==> src/rtl/serial_deser.sv <==
// Serial link receiver: deframes start/data/parity/stop frames into bytes, packs WORDS bytes
// little-endian into one word and holds it for a valid/ack handshake.
// Error pulses (parity, framing, overrun) and byte_valid are registered, one cycle wide.
module serial_deser #(
   parameter int unsigned DATA_W  = 8,
   parameter int unsigned WORDS   = 4,
   parameter int unsigned PARITY  = 1,
   parameter int unsigned TIMEOUT = 64
) (
   input  logic                    clk,
   input  logic                    nRst,
   input  logic                    rx,
   input  logic                    clear,
   input  logic                    word_ack,
   output logic [DATA_W*WORDS-1:0] word,
   output logic                    word_valid,
   output logic                    byte_valid,
   output logic                    parity_err,
   output logic                    frame_err,
   output logic                    overrun,
   output logic                    busy
);

   localparam int unsigned OUT_W = DATA_W * WORDS;
   localparam int unsigned BIT_W = (DATA_W > 1) ? $clog2(DATA_W) : 1;
   localparam int unsigned CNT_W = (WORDS > 1) ? $clog2(WORDS) : 1;
   localparam int unsigned TMO_W = $clog2(TIMEOUT + 1);

   localparam logic [BIT_W-1:0] BIT_LAST = BIT_W'(DATA_W - 1);
   localparam logic [CNT_W-1:0] CNT_LAST = CNT_W'(WORDS - 1);
   localparam logic [TMO_W-1:0] TMO_LAST = TMO_W'(TIMEOUT - 1);

   typedef enum logic [2:0] {
      StWaitIdle,
      StIdle,
      StData,
      StPar,
      StStop
   } state_e;

   state_e              state_q, state_d;
   logic [BIT_W-1:0]    bit_cnt_q, bit_cnt_d;
   logic [DATA_W-1:0]   shift_q, shift_d;
   logic                par_q, par_d;
   logic [CNT_W-1:0]    byte_cnt_q, byte_cnt_d;
   logic [TMO_W-1:0]    tmo_q, tmo_d;
   logic [OUT_W-1:0]    partial_q, partial_d;
   logic [OUT_W-1:0]    word_q, word_d;
   logic                word_valid_q, word_valid_d;
   logic                byte_valid_q, byte_valid_d;
   logic                parity_err_q, parity_err_d;
   logic                frame_err_q, frame_err_d;
   logic                overrun_q, overrun_d;
   logic                busy_q, busy_d;

   logic [OUT_W-1:0]    assembled;
   logic                parity_ok;

   // Next-state logic for the deframer, byte packer, handshake and idle timeout.
   always_comb begin
      state_d      = state_q;
      bit_cnt_d    = bit_cnt_q;
      shift_d      = shift_q;
      par_d        = par_q;
      byte_cnt_d   = byte_cnt_q;
      tmo_d        = tmo_q;
      partial_d    = partial_q;
      word_d       = word_q;
      word_valid_d = word_valid_q;
      byte_valid_d = 1'b0;
      parity_err_d = 1'b0;
      frame_err_d  = 1'b0;
      overrun_d    = 1'b0;

      // Partial word with the just-received byte dropped into its slot.
      assembled = partial_q;
      assembled[byte_cnt_q*DATA_W +: DATA_W] = shift_q;

      parity_ok = (PARITY == 0) || ((^shift_q ^ par_q) == 1'b0);

      // Ack retires the held word; a completion below may reload it in the same cycle.
      if (word_valid_q && word_ack) begin
         word_valid_d = 1'b0;
      end

      unique case (state_q)
         StWaitIdle: begin
            if (rx) begin
               state_d = StIdle;
            end
         end
         StIdle: begin
            if (!rx) begin
               state_d   = StData;
               bit_cnt_d = '0;
               tmo_d     = '0;
            end else if (byte_cnt_q != '0) begin
               if (tmo_q == TMO_LAST) begin
                  byte_cnt_d = '0;
                  tmo_d      = '0;
               end else begin
                  tmo_d = tmo_q + TMO_W'(1);
               end
            end else begin
               tmo_d = '0;
            end
         end
         StData: begin
            shift_d   = {rx, shift_q[DATA_W-1:1]};
            bit_cnt_d = bit_cnt_q + BIT_W'(1);
            if (bit_cnt_q == BIT_LAST) begin
               state_d = (PARITY != 0) ? StPar : StStop;
            end
         end
         StPar: begin
            par_d   = rx;
            state_d = StStop;
         end
         StStop: begin
            if (!rx) begin
               // Framing error wins over a parity error on the same frame.
               state_d     = StWaitIdle;
               frame_err_d = 1'b1;
            end else begin
               state_d = StIdle;
               if (!parity_ok) begin
                  parity_err_d = 1'b1;
               end else begin
                  byte_valid_d = 1'b1;
                  if (byte_cnt_q == CNT_LAST) begin
                     byte_cnt_d = '0;
                     if (!word_valid_q || word_ack) begin
                        word_d       = assembled;
                        word_valid_d = 1'b1;
                     end else begin
                        overrun_d = 1'b1;
                     end
                  end else begin
                     partial_d  = assembled;
                     byte_cnt_d = byte_cnt_q + CNT_W'(1);
                  end
               end
            end
         end
         default: begin
            state_d = StWaitIdle;
         end
      endcase

      // Flush overrides completion and ack; the held word value itself is kept.
      if (clear) begin
         state_d      = StWaitIdle;
         byte_cnt_d   = '0;
         tmo_d        = '0;
         word_valid_d = 1'b0;
         byte_valid_d = 1'b0;
         parity_err_d = 1'b0;
         frame_err_d  = 1'b0;
         overrun_d    = 1'b0;
      end

      busy_d = (state_d != StIdle) || (byte_cnt_d != '0);
   end

   // State and registered outputs; nRst is a synchronous active-high reset.
   always_ff @(posedge clk) begin
      if (nRst) begin
         state_q      <= StWaitIdle;
         bit_cnt_q    <= '0;
         shift_q      <= '0;
         par_q        <= 1'b0;
         byte_cnt_q   <= '0;
         tmo_q        <= '0;
         partial_q    <= '0;
         word_q       <= '0;
         word_valid_q <= 1'b0;
         byte_valid_q <= 1'b0;
         parity_err_q <= 1'b0;
         frame_err_q  <= 1'b0;
         overrun_q    <= 1'b0;
         busy_q       <= 1'b0;
      end else begin
         state_q      <= state_d;
         bit_cnt_q    <= bit_cnt_d;
         shift_q      <= shift_d;
         par_q        <= par_d;
         byte_cnt_q   <= byte_cnt_d;
         tmo_q        <= tmo_d;
         partial_q    <= partial_d;
         word_q       <= word_d;
         word_valid_q <= word_valid_d;
         byte_valid_q <= byte_valid_d;
         parity_err_q <= parity_err_d;
         frame_err_q  <= frame_err_d;
         overrun_q    <= overrun_d;
         busy_q       <= busy_d;
      end
   end

   assign word       = word_q;
   assign word_valid = word_valid_q;
   assign byte_valid = byte_valid_q;
   assign parity_err = parity_err_q;
   assign frame_err  = frame_err_q;
   assign overrun    = overrun_q;
   assign busy       = busy_q;

endmodule

==> config.mk <==
export PLATFORM = ihp-sg13g2
export DESIGN_NAME = serial_deser
export DESIGN_NICKNAME = d
export VERILOG_FILES = /design/src/rtl/serial_deser.sv
export SDC_FILE = /design/constraint.sdc
export NUM_CORES = 1
export LEC_CHECK = 0
export ABC_AREA = 1
export BUFFER_PORTS_ARGS = -buffer_cell sg13g2_buf_4
export CORE_ASPECT_RATIO = 1.2
export CORE_MARGIN = 18
export CORE_UTILIZATION = 34
export DETAILED_ROUTE_END_ITERATION = 10
export PLACE_DENSITY = 0.53
export SYNTH_ARGS = -nofsm -noshare
export SYNTH_HDL_FRONTEND = slang
export SYNTH_SLANG_ARGS = --single-unit
export TNS_END_PERCENT = 10
==> constraint.sdc <==
create_clock -name clk -period 1.6 [get_ports clk]
set_input_delay 0.32 -clock clk [delete_from_list [all_inputs] [get_ports clk]]
set_output_delay 0.32 -clock clk [all_outputs]
set_load 0.03 [all_outputs]
==> impl_results.md, run 1 <==
- Crit path buffers/inverters: 4
- Top Family by Delay on Critical Path: simple AND/OR/NAND/NOR gates
- Crit start category: register
- IO buf count: 42
- Clock root cell: buf_8
- Area Growth Syn to Fin: 23.1%
- Metal4 usage: 0
- First-pass GRT wire length: 22.2 mm
- Initial antenna violation count: 0
- Die width: 180 um
- Largest area contributor in the netlist: dfrbpq_1
- Beginning of the critical path: shift_q[4]$_SDFFE_PP0P_
- Slowest stage delay, CP: 0.19 ns
- Gp weighted congestion: 0.459
- Crit Path Class: reg -> reg
- Max-fanout violation count: 1
- Slew headroom: 0.867
- Final nets: 720
- Filler cells: 1523
- Largest net degree at the start of global routing: 17
- Worst hold start: nRst
- Clock-pin transition on the worst setup and hold timing paths: 0.03 ns
- Ant. Diodes: 0
- Wirelength per Cell: 18.8 um
- Yosys warning count: 1
- Hold Vio Cnt, Final: 0
- H-tree depth: 4
- Post-Syn Instances: 544
- Post-CTS Hold Fix Bufs: 0
- Setup_tns: 0 ns
- Failing checks: fanout limit
- Critical path depth in cells: 12
- TritonCTS Buffers: 17
- CP Max Fanout: 8
- Most frequent cell after synthesis: dfrbpq_1
- Worst r2r src: shift_q[4]$_SDFFE_PP0P_
- Synth cell types: 27
- GRT Resource Usage Total: 0.0516
- Sequential share of power: 0.581
- Avg Inst Size Synth: 15.5 um^2
- Post-route minimum period: 1.45 ns
- Residual DRC count: 0
- Main synth FF type: dfrbpq_1
- Max frequency: 689 MHz
- Clock sinks: 94
- Metal3 Use GR: 0.0784
- Initial Util: 0.346
- Clock skew: 0.0161 ns
- Cell total after placement: 693
- DPL Wire Length: 10.7 mm
- Lkg Pwr: 929 nW
- Die H: 209 um
- Ranking of synthesized cells by area: dfrbpq_1 54%, o21ai_1 9.0%, nor2_1 6.4%, a21oi_1 5.4%, inv_1 5.2%
- # IOs: 43
- Seq cells post-synth: 94
- Register area share after synthesis: 0.545
- Synth Cell Area: 8460 um^2
- Cell Int Power: 0.00472 W
- Setup-violating endpoint count in the final report: 0
- Worst path slowest cell: dfrbpq_1
- Cells on worst reg2reg path: 12
- Full die area: 37600 um^2
- Top post-synthesis cells by count: 94 x dfrbpq_1, 84 x o21ai_1, 80 x inv_1
- Wirelength, routed: 13.5 mm
- Synth top area share: 0.545
- Critical path required time: 1.78 ns
- Sw Share: 0.141
- Combinational fraction of design power: 0.021
- Row count: 45
- Antenna-violating nets left: 0
- Global route total overflow: 0
- DR vias: 3579
- Hold Path Stages: 2
- Routed vias/inst: 5.01
- Clk pwr share: 0.398
- Pwr Density: 528 nW/um^2
- Core area: 24400 um^2
- Max-slew violation count: 0
- Worst skew pair latency: 0.30 ns
- Clock buffer depth: 2
- CTS tree: done
- Worst EP arrival: 1.63 ns
- N_taps: 0
- CP cell instances: xnor2_1 -> xnor2_1 -> nand3_1 -> nand2_2 -> nand2_2 -> inv_4 -> nand3_1 -> buf_8 -> buf_2 -> buf_1 -> nor2b_1 -> nor2_1
- Status: finished, violations left
- GR peak layer: Metal2
- Hold Path Class: in -> reg
- 1st-iter DRT viols: 144
- Fin cells: 715
- Fin crit share: 0.907
- Pre-Repair DR Iteration Count: 4
- Critical Path End Type: register
- Max_cap viols: 0
- GR Util Metal2: 0.134
- Slew at the pin closest to its max-slew limit: 0.332 ns
- Vias in the first global route: 3758
- NetSw: 0.000776 W
- Share of cells above drive strength 1: 0.117
- Max VDD drop: 0.00701 V
[worst paths after layout]
kind              slack (ns)                         end
setup / recovery        0.15       word[13]$_SDFFE_PP0P_
hold / removal          0.17   bit_cnt_q[2]$_SDFFE_PP0P_
setup reg to reg        0.15       word[13]$_SDFFE_PP0P_
hold reg to reg         0.26  partial_q[30]$_SDFFE_PP0P_
[power groups by stage]
| stage | combinational (W) | clock, W | sequential [W] |
|---|---|---|---|
| global placement | 0.000111 | 0 | 0.00322 |
| floorplan | 0.0000829 | 0 | 0.00322 |
| global route | 0.000132 | 0.00234 | 0.00319 |
| CTS | 0.000112 | 0.00225 | 0.00319 |
| finish | 0.000114 | 0.00219 | 0.00319 |
| detailed placement | 0.000112 | 0 | 0.00322 |
[routing by layer]
| layer | vias to the layer above | wire, um |
|---|---|---|
| Metal2 | 1514 | 7710 |
| Metal5 | - | 0 |
| Metal1 | 2031 | - |
| Metal3 | 34 | 5640 |
| Metal4 | 0 | 126 |
[final cells by class]
class / instances / area (um^2) / area share
Sequential cell: 94 / 4610 / 0.443
Clock inverter: 2 / 10.9 / 0.00105
Timing Repair Buffer: 93 / 1050 / 0.101
Clock buffer: 17 / 749 / 0.0720
Inverter: 84 / 468 / 0.0450
Multi-Input combinational cell: 331 / 2840 / 0.273
Tie cell: 94 / 682 / 0.0656
[state kept, by name, indices dropped and copies added (netlist names)]
register,count
overrun,1
bit_cnt_q,3
partial_q,32
busy,1
byte_cnt_q,2
parity_err,1
state_q,3
word,32
shift_q,8
word_valid,1
tmo_q,7
par_q,1
frame_err,1
byte_valid,1
[repair_timing]
item / CTS / global route
gates resized for setup: 0 / 6
setup buffers: 0 / 3
setup endpoints to repair: 0 / 31
[cells by family after synthesis]
group | after synthesis | synth area share
simple gates | 191 | 0.182
compound gates | 136 | 0.146
buf+inv | 118 | 0.119
flops | 94 | 0.545
xor+xnor | 4 | 0.00687
other cells | 1 | 0.000858
[through the flow]
step / total power [W] / utilization / worst slack [ns] / cell area (um^2) / hold slack, ns
floorplan: 0.00331 / - / 0.300 / 9130 / 0.246
global placement: 0.00333 / 0.393 / 0.126 / 9600 / 0.257
detailed placement: 0.00333 / 0.393 / 0.0883 / 9600 / 0.260
CTS: 0.00555 / 0.425 / 0.0736 / 10400 / 0.153
global route: 0.00566 / 0.426 / -0.000830 / 10400 / 0.164
finish: 0.00550 / 0.426 / 0.149 / 10400 / 0.168
[cells in the final DEF (no fill, tap or decap)]
cell type	count
o21ai_1	84
tiehi	94
buf_1	41
nor2b_2	1
dfrbpq_2	2
a22oi_1	2
nand2b_1	9
nor3_2	1
inv_2	3
inv_4	1
nor3_1	10
buf_8	3
and2_1	2
buf_16	16
a21oi_1	50
buf_4	46
xor2_1	1
nand3_1	8
buf_2	4
nand2_2	7
dfrbpq_1	92
nor2b_1	26
nand2_1	49
nand3b_1	1
nand4_1	1
inv_1	82
nor2_1	74
xnor2_1	3
nor4_1	2
Note: power is estimated with default switching activity, not from simulation.
==> run 2: changes to the inputs <==
==> constraint.sdc (replaced) <==
create_clock -name clk -period 1.7 [get_ports clk]
set_input_delay 0.34 -clock clk [delete_from_list [all_inputs] [get_ports clk]]
set_output_delay 0.34 -clock clk [all_outputs]
set_load 0.03 [all_outputs]
==> run 2 against run 1 <==
Cell count unchanged; first-iteration DRC count is 15% higher; count of clock-buffer cells in the layout unchanged; the run still ends with fanout limit unresolved; core utilization shrank 0.089 points; critical path type unchanged.
==> impl_results.md, run 2 (synthesized netlist as in run 1, its figures left out) <==
- Initial Util: 0.346
- Global route total overflow: 0
- Area Growth Syn to Fin: 22.8%
- Most frequent CP cell: nand2_2
- Sw Share: 0.143
- Setup_tns: 0 ns
- Cell Int Power: 0.00444 W
- CP Max Fanout: 7
- # IOs: 43
- Clock buffer depth: 2
- R2R Setup Slk: 0.19 ns
- GRT Resource Usage Total: 0.0540
- Combinational fraction of design power: 0.021
- Max-fanout violation count: 1
- Cell total after placement: 696
- IO buf count: 42
- Sequential Area: 4610 um^2
- FF-to-FF End: word[18]$_SDFFE_PP0P_
- Clock-pin transition on the worst setup and hold timing paths: 0.03 ns
- Status: finished, violations left
- Worst setup margin: 0.188 ns
- Gp weighted congestion: 0.458
- Post-Place Worst Slack: 0.111 ns
- Die H: 209 um
- Multi-input logic area: 2830 um^2
- Routed wl Metal4: 347 um
- Worst EP arrival: 1.69 ns
- Antenna-violating nets left: 0
- Vias in the first global route: 3801
- Final nets: 720
- Top Family by Delay on Critical Path: simple AND/OR/NAND/NOR gates
- Core area: 24400 um^2
- Setup-violating endpoint count in the final report: 0
- Share of cells above drive strength 1: 0.115
- Final Core Density: 0.425
- Row count: 45
- H-tree depth: 4
- Ant. Diodes: 0
- Clock skew: 0.00530 ns
- Post-route minimum period: 1.51 ns
- Routed vias/inst: 5.08
- CP cell instances: inv_2 -> nand2_2 -> nand3_1 -> nand2_1 -> nand2_2 -> nand2_1 -> nand2_2 -> nand2_2 -> nand2_2 -> inv_4 -> nand3_1 -> buf_1 -> buf_1 -> nor2b_1 -> nor2_1
- Sequential share of power: 0.580
- Worst hold start: nRst
- Lkg Pwr: 926 nW
- TritonCTS Buffers: 17
- Hold Path Stages: 2
- Failing checks: fanout limit
- Worst r2r src: shift_q[0]$_SDFFE_PP0P_
- Fin cells: 715
- DPL Wire Length: 10.9 mm
- Pre-Repair DR Iteration Count: 6
- Post-CTS Hold Fix Bufs: 0
- Max-slew violation count: 0
- Filler cells: 1526
- Slew headroom: 0.852
- Worst skew pair latency: 0.30 ns
- N_taps: 0
- Full die area: 37600 um^2
- Critical Path End Type: register
- Wirelength, routed: 14.0 mm
- Commonest non-fill, non-tap cell in the layout: tiehi
- Clk pwr share: 0.399
- Pwr Density: 499 nW/um^2
- Clock root cell: buf_8
- NetSw: 0.000740 W
- Slew at the pin closest to its max-slew limit: 0.371 ns
- Max VDD drop: 0.0133 V
- Die width: 180 um
- First-pass GRT wire length: 22.9 mm
- Most frequent cells in the layout: 94 x tiehi, 92 x dfrbpq_1, 84 x o21ai_1, 82 x inv_1, 74 x nor2_1
- DR vias: 3629
- Routed wl Metal3: 5.72 mm
- Crit path buffers/inverters: 4
- Clock sinks: 94
- Crit Path Class: reg -> reg
- Cells on worst reg2reg path: 15
- Slowest stage delay, CP: 0.24 ns
- Max_cap viols: 0
- Hold Path Class: in -> reg
- Wirelength per Cell: 19.6 um
- Largest net degree at the start of global routing: 17
- Wire length on Metal2: 7.93 mm
- CTS tree: done
- RSZ-0062 raised after global routing: false
- Hold Vio Cnt, Final: 0
- Max frequency: 662 MHz
- 1st-iter DRT viols: 166
- Initial antenna violation count: 0
- Crit start category: register
- Critical path required time: 1.88 ns
- Worst path slowest cell: dfrbpq_1
- Worst Hold End: bit_cnt_q[2]$_SDFFE_PP0P_
- Fin crit share: 0.889
- Residual DRC count: 0
- Max layer used: Metal4
## run 2: cell count changes in the layout (fill, tap and decap cells not counted)
cell     before  now
buf_4        46   43
buf_2         4    6
buf_1        41   42
nor2b_1      26   27
nor2b_2       1    0
## run 2: what timing repair did
action,CTS,global route
setup buffers,0,0
gates resized for setup,0,5
setup endpoints to repair,0,27
## run 2: worst register-to-register path, stage by stage (launching register included)
cell and delay (ns):
dfrbpq_1 0.24, inv_2 0.06, nand2_2 0.04, nand3_1 0.09, nand2_1 0.07, nand2_2 0.05
nand2_1 0.04, nand2_2 0.05, nand2_2 0.05, nand2_2 0.09, inv_4 0.04, nand3_1 0.11
buf_1 0.18, buf_1 0.14, nor2b_1 0.09, nor2_1 0.06
## run 2: through the flow
stage	hold slack [ns]	cell area, um^2	power, W
2_1_floorplan	0.246	9130	0.00311
3_3_place_gp	0.255	9610	0.00314
3_5_place_dp	0.257	9610	0.00314
4_1_cts	0.171	10400	0.00523
5_1_grt	0.169	10400	0.00533
6_report	0.178	10400	0.00519
## run 2: area by class of cell
cell class / instances / share of cell area
Clock inverter: 2 / 0.00105
Multi-Input combinational cell: 331 / 0.273
Clock buffer: 17 / 0.0722
Timing Repair Buffer: 93 / 0.0992
Tie cell: 94 / 0.0657
Inverter: 84 / 0.0451
Sequential cell: 94 / 0.444
## run 2: power by group through the flow
stage / Sequential, W / Combinational, W / Clock, W
5_1_grt: 0.00300 / 0.000127 / 0.00220
3_3_place_gp: 0.00303 / 0.000106 / 0
2_1_floorplan: 0.00303 / 0.0000780 / 0
6_report: 0.00301 / 0.000109 / 0.00207
3_5_place_dp: 0.00303 / 0.000107 / 0
4_1_cts: 0.00300 / 0.000108 / 0.00212
## run 2: layer usage
| metal | GRT usage | up-vias |
|---|---|---|
| Metal1 | - | 2042 |
| Metal2 | 0.141 | 1541 |
| Metal3 | 0.0809 | 46 |
| Metal4 | 0 | 0 |
| Metal5 | 0 | - |
## run 2: worst max-delay path by stage
stage                     slack [ns]  depth (start not counted)                     from                    end
after floorplan                 0.40                         12  shift_q[4]$_SDFFE_PP0P_  word[16]$_SDFFE_PP0P_
after global placement          0.14                         15  shift_q[3]$_SDFFE_PP0P_   word[4]$_SDFFE_PP0P_
after detailed placement        0.11                         12  shift_q[7]$_SDFFE_PP0P_  word[30]$_SDFFE_PP0P_
after CTS                        0.1                         12  shift_q[7]$_SDFFE_PP0P_  word[30]$_SDFFE_PP0P_
after global routing         0.00005                         15  shift_q[0]$_SDFFE_PP0P_  word[15]$_SDFFE_PP0P_
final                           0.19                         15  shift_q[0]$_SDFFE_PP0P_  word[18]$_SDFFE_PP0P_
==> run 3: changes to the inputs <==
--- a/config.mk
+++ b/config.mk
@@ -5,13 +5,12 @@
 export SDC_FILE = /design/constraint.sdc
 export NUM_CORES = 1
 export LEC_CHECK = 0
-export ABC_AREA = 1
 export BUFFER_PORTS_ARGS = -buffer_cell sg13g2_buf_4
 export CORE_ASPECT_RATIO = 1.2
 export CORE_MARGIN = 18
 export CORE_UTILIZATION = 34
 export DETAILED_ROUTE_END_ITERATION = 10
-export PLACE_DENSITY = 0.53
+export PLACE_DENSITY = 0.54
 export SYNTH_ARGS = -nofsm -noshare
 export SYNTH_HDL_FRONTEND = slang
 export SYNTH_SLANG_ARGS = --single-unit
==> run 3 against run 2 <==
The run still ends with fanout limit unresolved; die area fell by 7.9%; via count fell by 17%; count of clock-buffer cells in the layout did not move; non-clock buffer count fell by 3; largest cell class unchanged; fmax fell by 3.0%; sequential cell count fell by 8; combinational power fell by 31%; synthesized cell count fell by 25%; highest routed layer unchanged; critical endpoint is now word[23]$_SDFFE_PP0P_; routed wire length fell by 8.9%; clock skew rose by 0.011 ns; critical path type unchanged; cell count fell by 19%.
==> impl_results.md, run 3 <==
- Status: finished, violations left
- Failing checks: fanout limit
- # IOs: 43
- Share of cells above drive strength 1: 0.134
- Clock buffer depth: 2
- Core area: 22200 um^2
- Hold Vio Cnt, Final: 0
- Total power: 0.00489 W
- Multi-input logic area: 3030 um^2
- Crit start category: register
- Beginning of the critical path: shift_q[6]$_SDFFE_PP0P_
- Largest net degree at the start of global routing: 17
- TritonCTS Buffers: 17
- Setup_tns: 0 ns
- Ant. Diodes: 0
- Max-slew violation count: 0
- N_taps: 0
- Pwr Density: 502 nW/um^2
- DR vias: 3026
- CP Max Fanout: 8
- Ranking of synthesized cells by area: dfrbpq_1 55%, mux2_1 9.3%, nor2b_1 6.1%, a21oi_1 4.9%, nand3_1 3.8%
- GRT Resource Usage Total: 0.0533
- Max VDD drop: 0.00770 V
- Worst skew pair latency: 0.30 ns
- Die width: 173 um
- Die H: 200 um
- DPL Wire Length: 10.0 mm
- Max frequency: 642 MHz
- Post-Syn Instances: 408
- Main synth FF type: dfrbpq_1
- Slew at the pin closest to its max-slew limit: 0.441 ns
- Cell total after placement: 552
- Filler cells: 1351
- Commonest non-fill, non-tap cell in the layout: tiehi
- Lkg Pwr: 826 nW
- Most frequent cell after synthesis: dfrbpq_1
- Sequential Area: 4220 um^2
- Clock skew: 0.0162 ns
- Full die area: 34600 um^2
- Avg Inst Size Synth: 18.7 um^2
- Largest area contributor in the netlist: dfrbpq_1
- Final nets: 577
- RSZ-0062 raised after global routing: false
- Residual DRC count: 0
- Max-fanout violation count: 1
- Setup-violating endpoint count in the final report: 0
- Row count: 43
- Register area share after synthesis: 0.552
- Clock-pin transition on the worst setup and hold timing paths: 0.03 ns
- Critical Path End Type: register
- Vias in the first global route: 3190
- Synth Cell Area: 7640 um^2
- Fin cells: 580
- Hold Path Class: in -> reg
- Max_cap viols: 0
- Most frequent cells in the layout: 86 x tiehi, 84 x dfrbpq_1, 51 x nor2b_1, 46 x buf_4, 41 x a21oi_1
- Seq cells post-synth: 86
- Top post-synthesis cells by count: 86 x dfrbpq_1, 51 x nor2b_1, 41 x a21oi_1
- Crit Path Class: reg -> reg
- Post-route minimum period: 1.56 ns
- Yosys warning count: 1
- Global route total overflow: 0
- Initial Util: 0.345
- Clock root cell: buf_8
- 1st-iter DRT viols: 108
- Synth top area share: 0.552
- Wirelength, routed: 12.8 mm
- Worst EP arrival: 1.73 ns
- Initial antenna violation count: 0
- Pre-Repair DR Iteration Count: 4
- Synth cell types: 31
- Worst hold start: nRst
- IO buf count: 42
- Clock sinks: 86
- Fin crit share: 0.917
- H-tree depth: 4
- Worst r2r src: shift_q[6]$_SDFFE_PP0P_
- Critical path required time: 1.87 ns
- Antenna-violating nets left: 0
- CTS tree: done
- Routed vias/inst: 5.22
- First-pass GRT wire length: 20.6 mm
- Slew headroom: 0.824
- Gp weighted congestion: 0.479
- Number of flip-flops in the largest register: 32
- Wirelength per Cell: 22.0 um
- Area Growth Syn to Fin: 27.6%
-- run 3: cell types whose count changed in the layout (fill, tap and decap cells not counted), sizes merged, moves of 9 or more --
cell,change
xnor2,+10
nand3,+24
inv,-69
nor2b,+24
nand2,-31
mux2,+43
o21ai,-54
nor2,-56
a21oi,-9
-- run 3: worst max-delay path, cell delays in order, from the launching register on --
cell      delay, ns
dfrbpq_1       0.19
xnor2_1        0.12
xnor2_1        0.15
xor2_1         0.21
mux2_2         0.17
buf_1          0.14
buf_8          0.12
buf_1          0.14
nand3_1        0.11
a21oi_1        0.09
-- run 3: final timing paths --
check                                                 end  slack (ns)  depth (start not counted)
worst max-delay path                word[23]$_SDFFE_PP0P_        0.14                          9
worst max register to register      word[23]$_SDFFE_PP0P_        0.14                          9
worst min register to register      tmo_q[6]$_SDFFE_PP0P_        0.27                          1
worst min-delay path            bit_cnt_q[2]$_SDFFE_PP0P_        0.21                          2
-- run 3: repair_timing --
action / in CTS / in global routing
setup endpoints to repair: 0 / 10
setup buffers: 0 / 1
resized for setup: 0 / 2
hold buffers: 0 / 0
-- run 3: per-stage QoR --
step           area (um^2)  hold WS [ns]  utilization  worst slack [ns]
3_5_place_dp          8920         0.262        0.403            0.0341
2_1_floorplan         8250         0.252            -             0.264
5_1_grt               9740         0.197        0.440         0.0000953
4_1_cts               9720         0.202        0.439            0.0852
3_3_place_gp          8920         0.267        0.403            0.0725
6_report              9740         0.209        0.440             0.141
-- run 3: cell families after synthesis --
family	share of synthesized area
xor gates and xnor gates	0.0304
and+or+nand+nor	0.174
DFF	0.552
buffers and inverters	0.0506
muxes	0.103
AOI/OAI and AO/OA	0.0896
other	0.000950
-- run 3: layout make-up --
cell class,count,share of cell area
clock inverters,10,0.00559
multi-input cells,284,0.311
inverters,7,0.00391
repair buffers,90,0.106
clock buffers,17,0.0769
tie cells,86,0.0641
flip-flops and latches,86,0.433
-- run 3: power breakdown --
part	switching [W]	internal [W]
Combinational	0.0000557	0.0000197
Sequential	0.00000194	0.00274
Clock	0.000645	0.00143
-- run 3: per-layer routing --
metal / global-route usage / up-vias / wire [um]
Metal5: 0 / - / 0
Metal2: 0.143 / 1297 / 7320
Metal4: 0 / 0 / 65
Metal1: - / 1706 / -
Metal3: 0.0787 / 23 / 5370
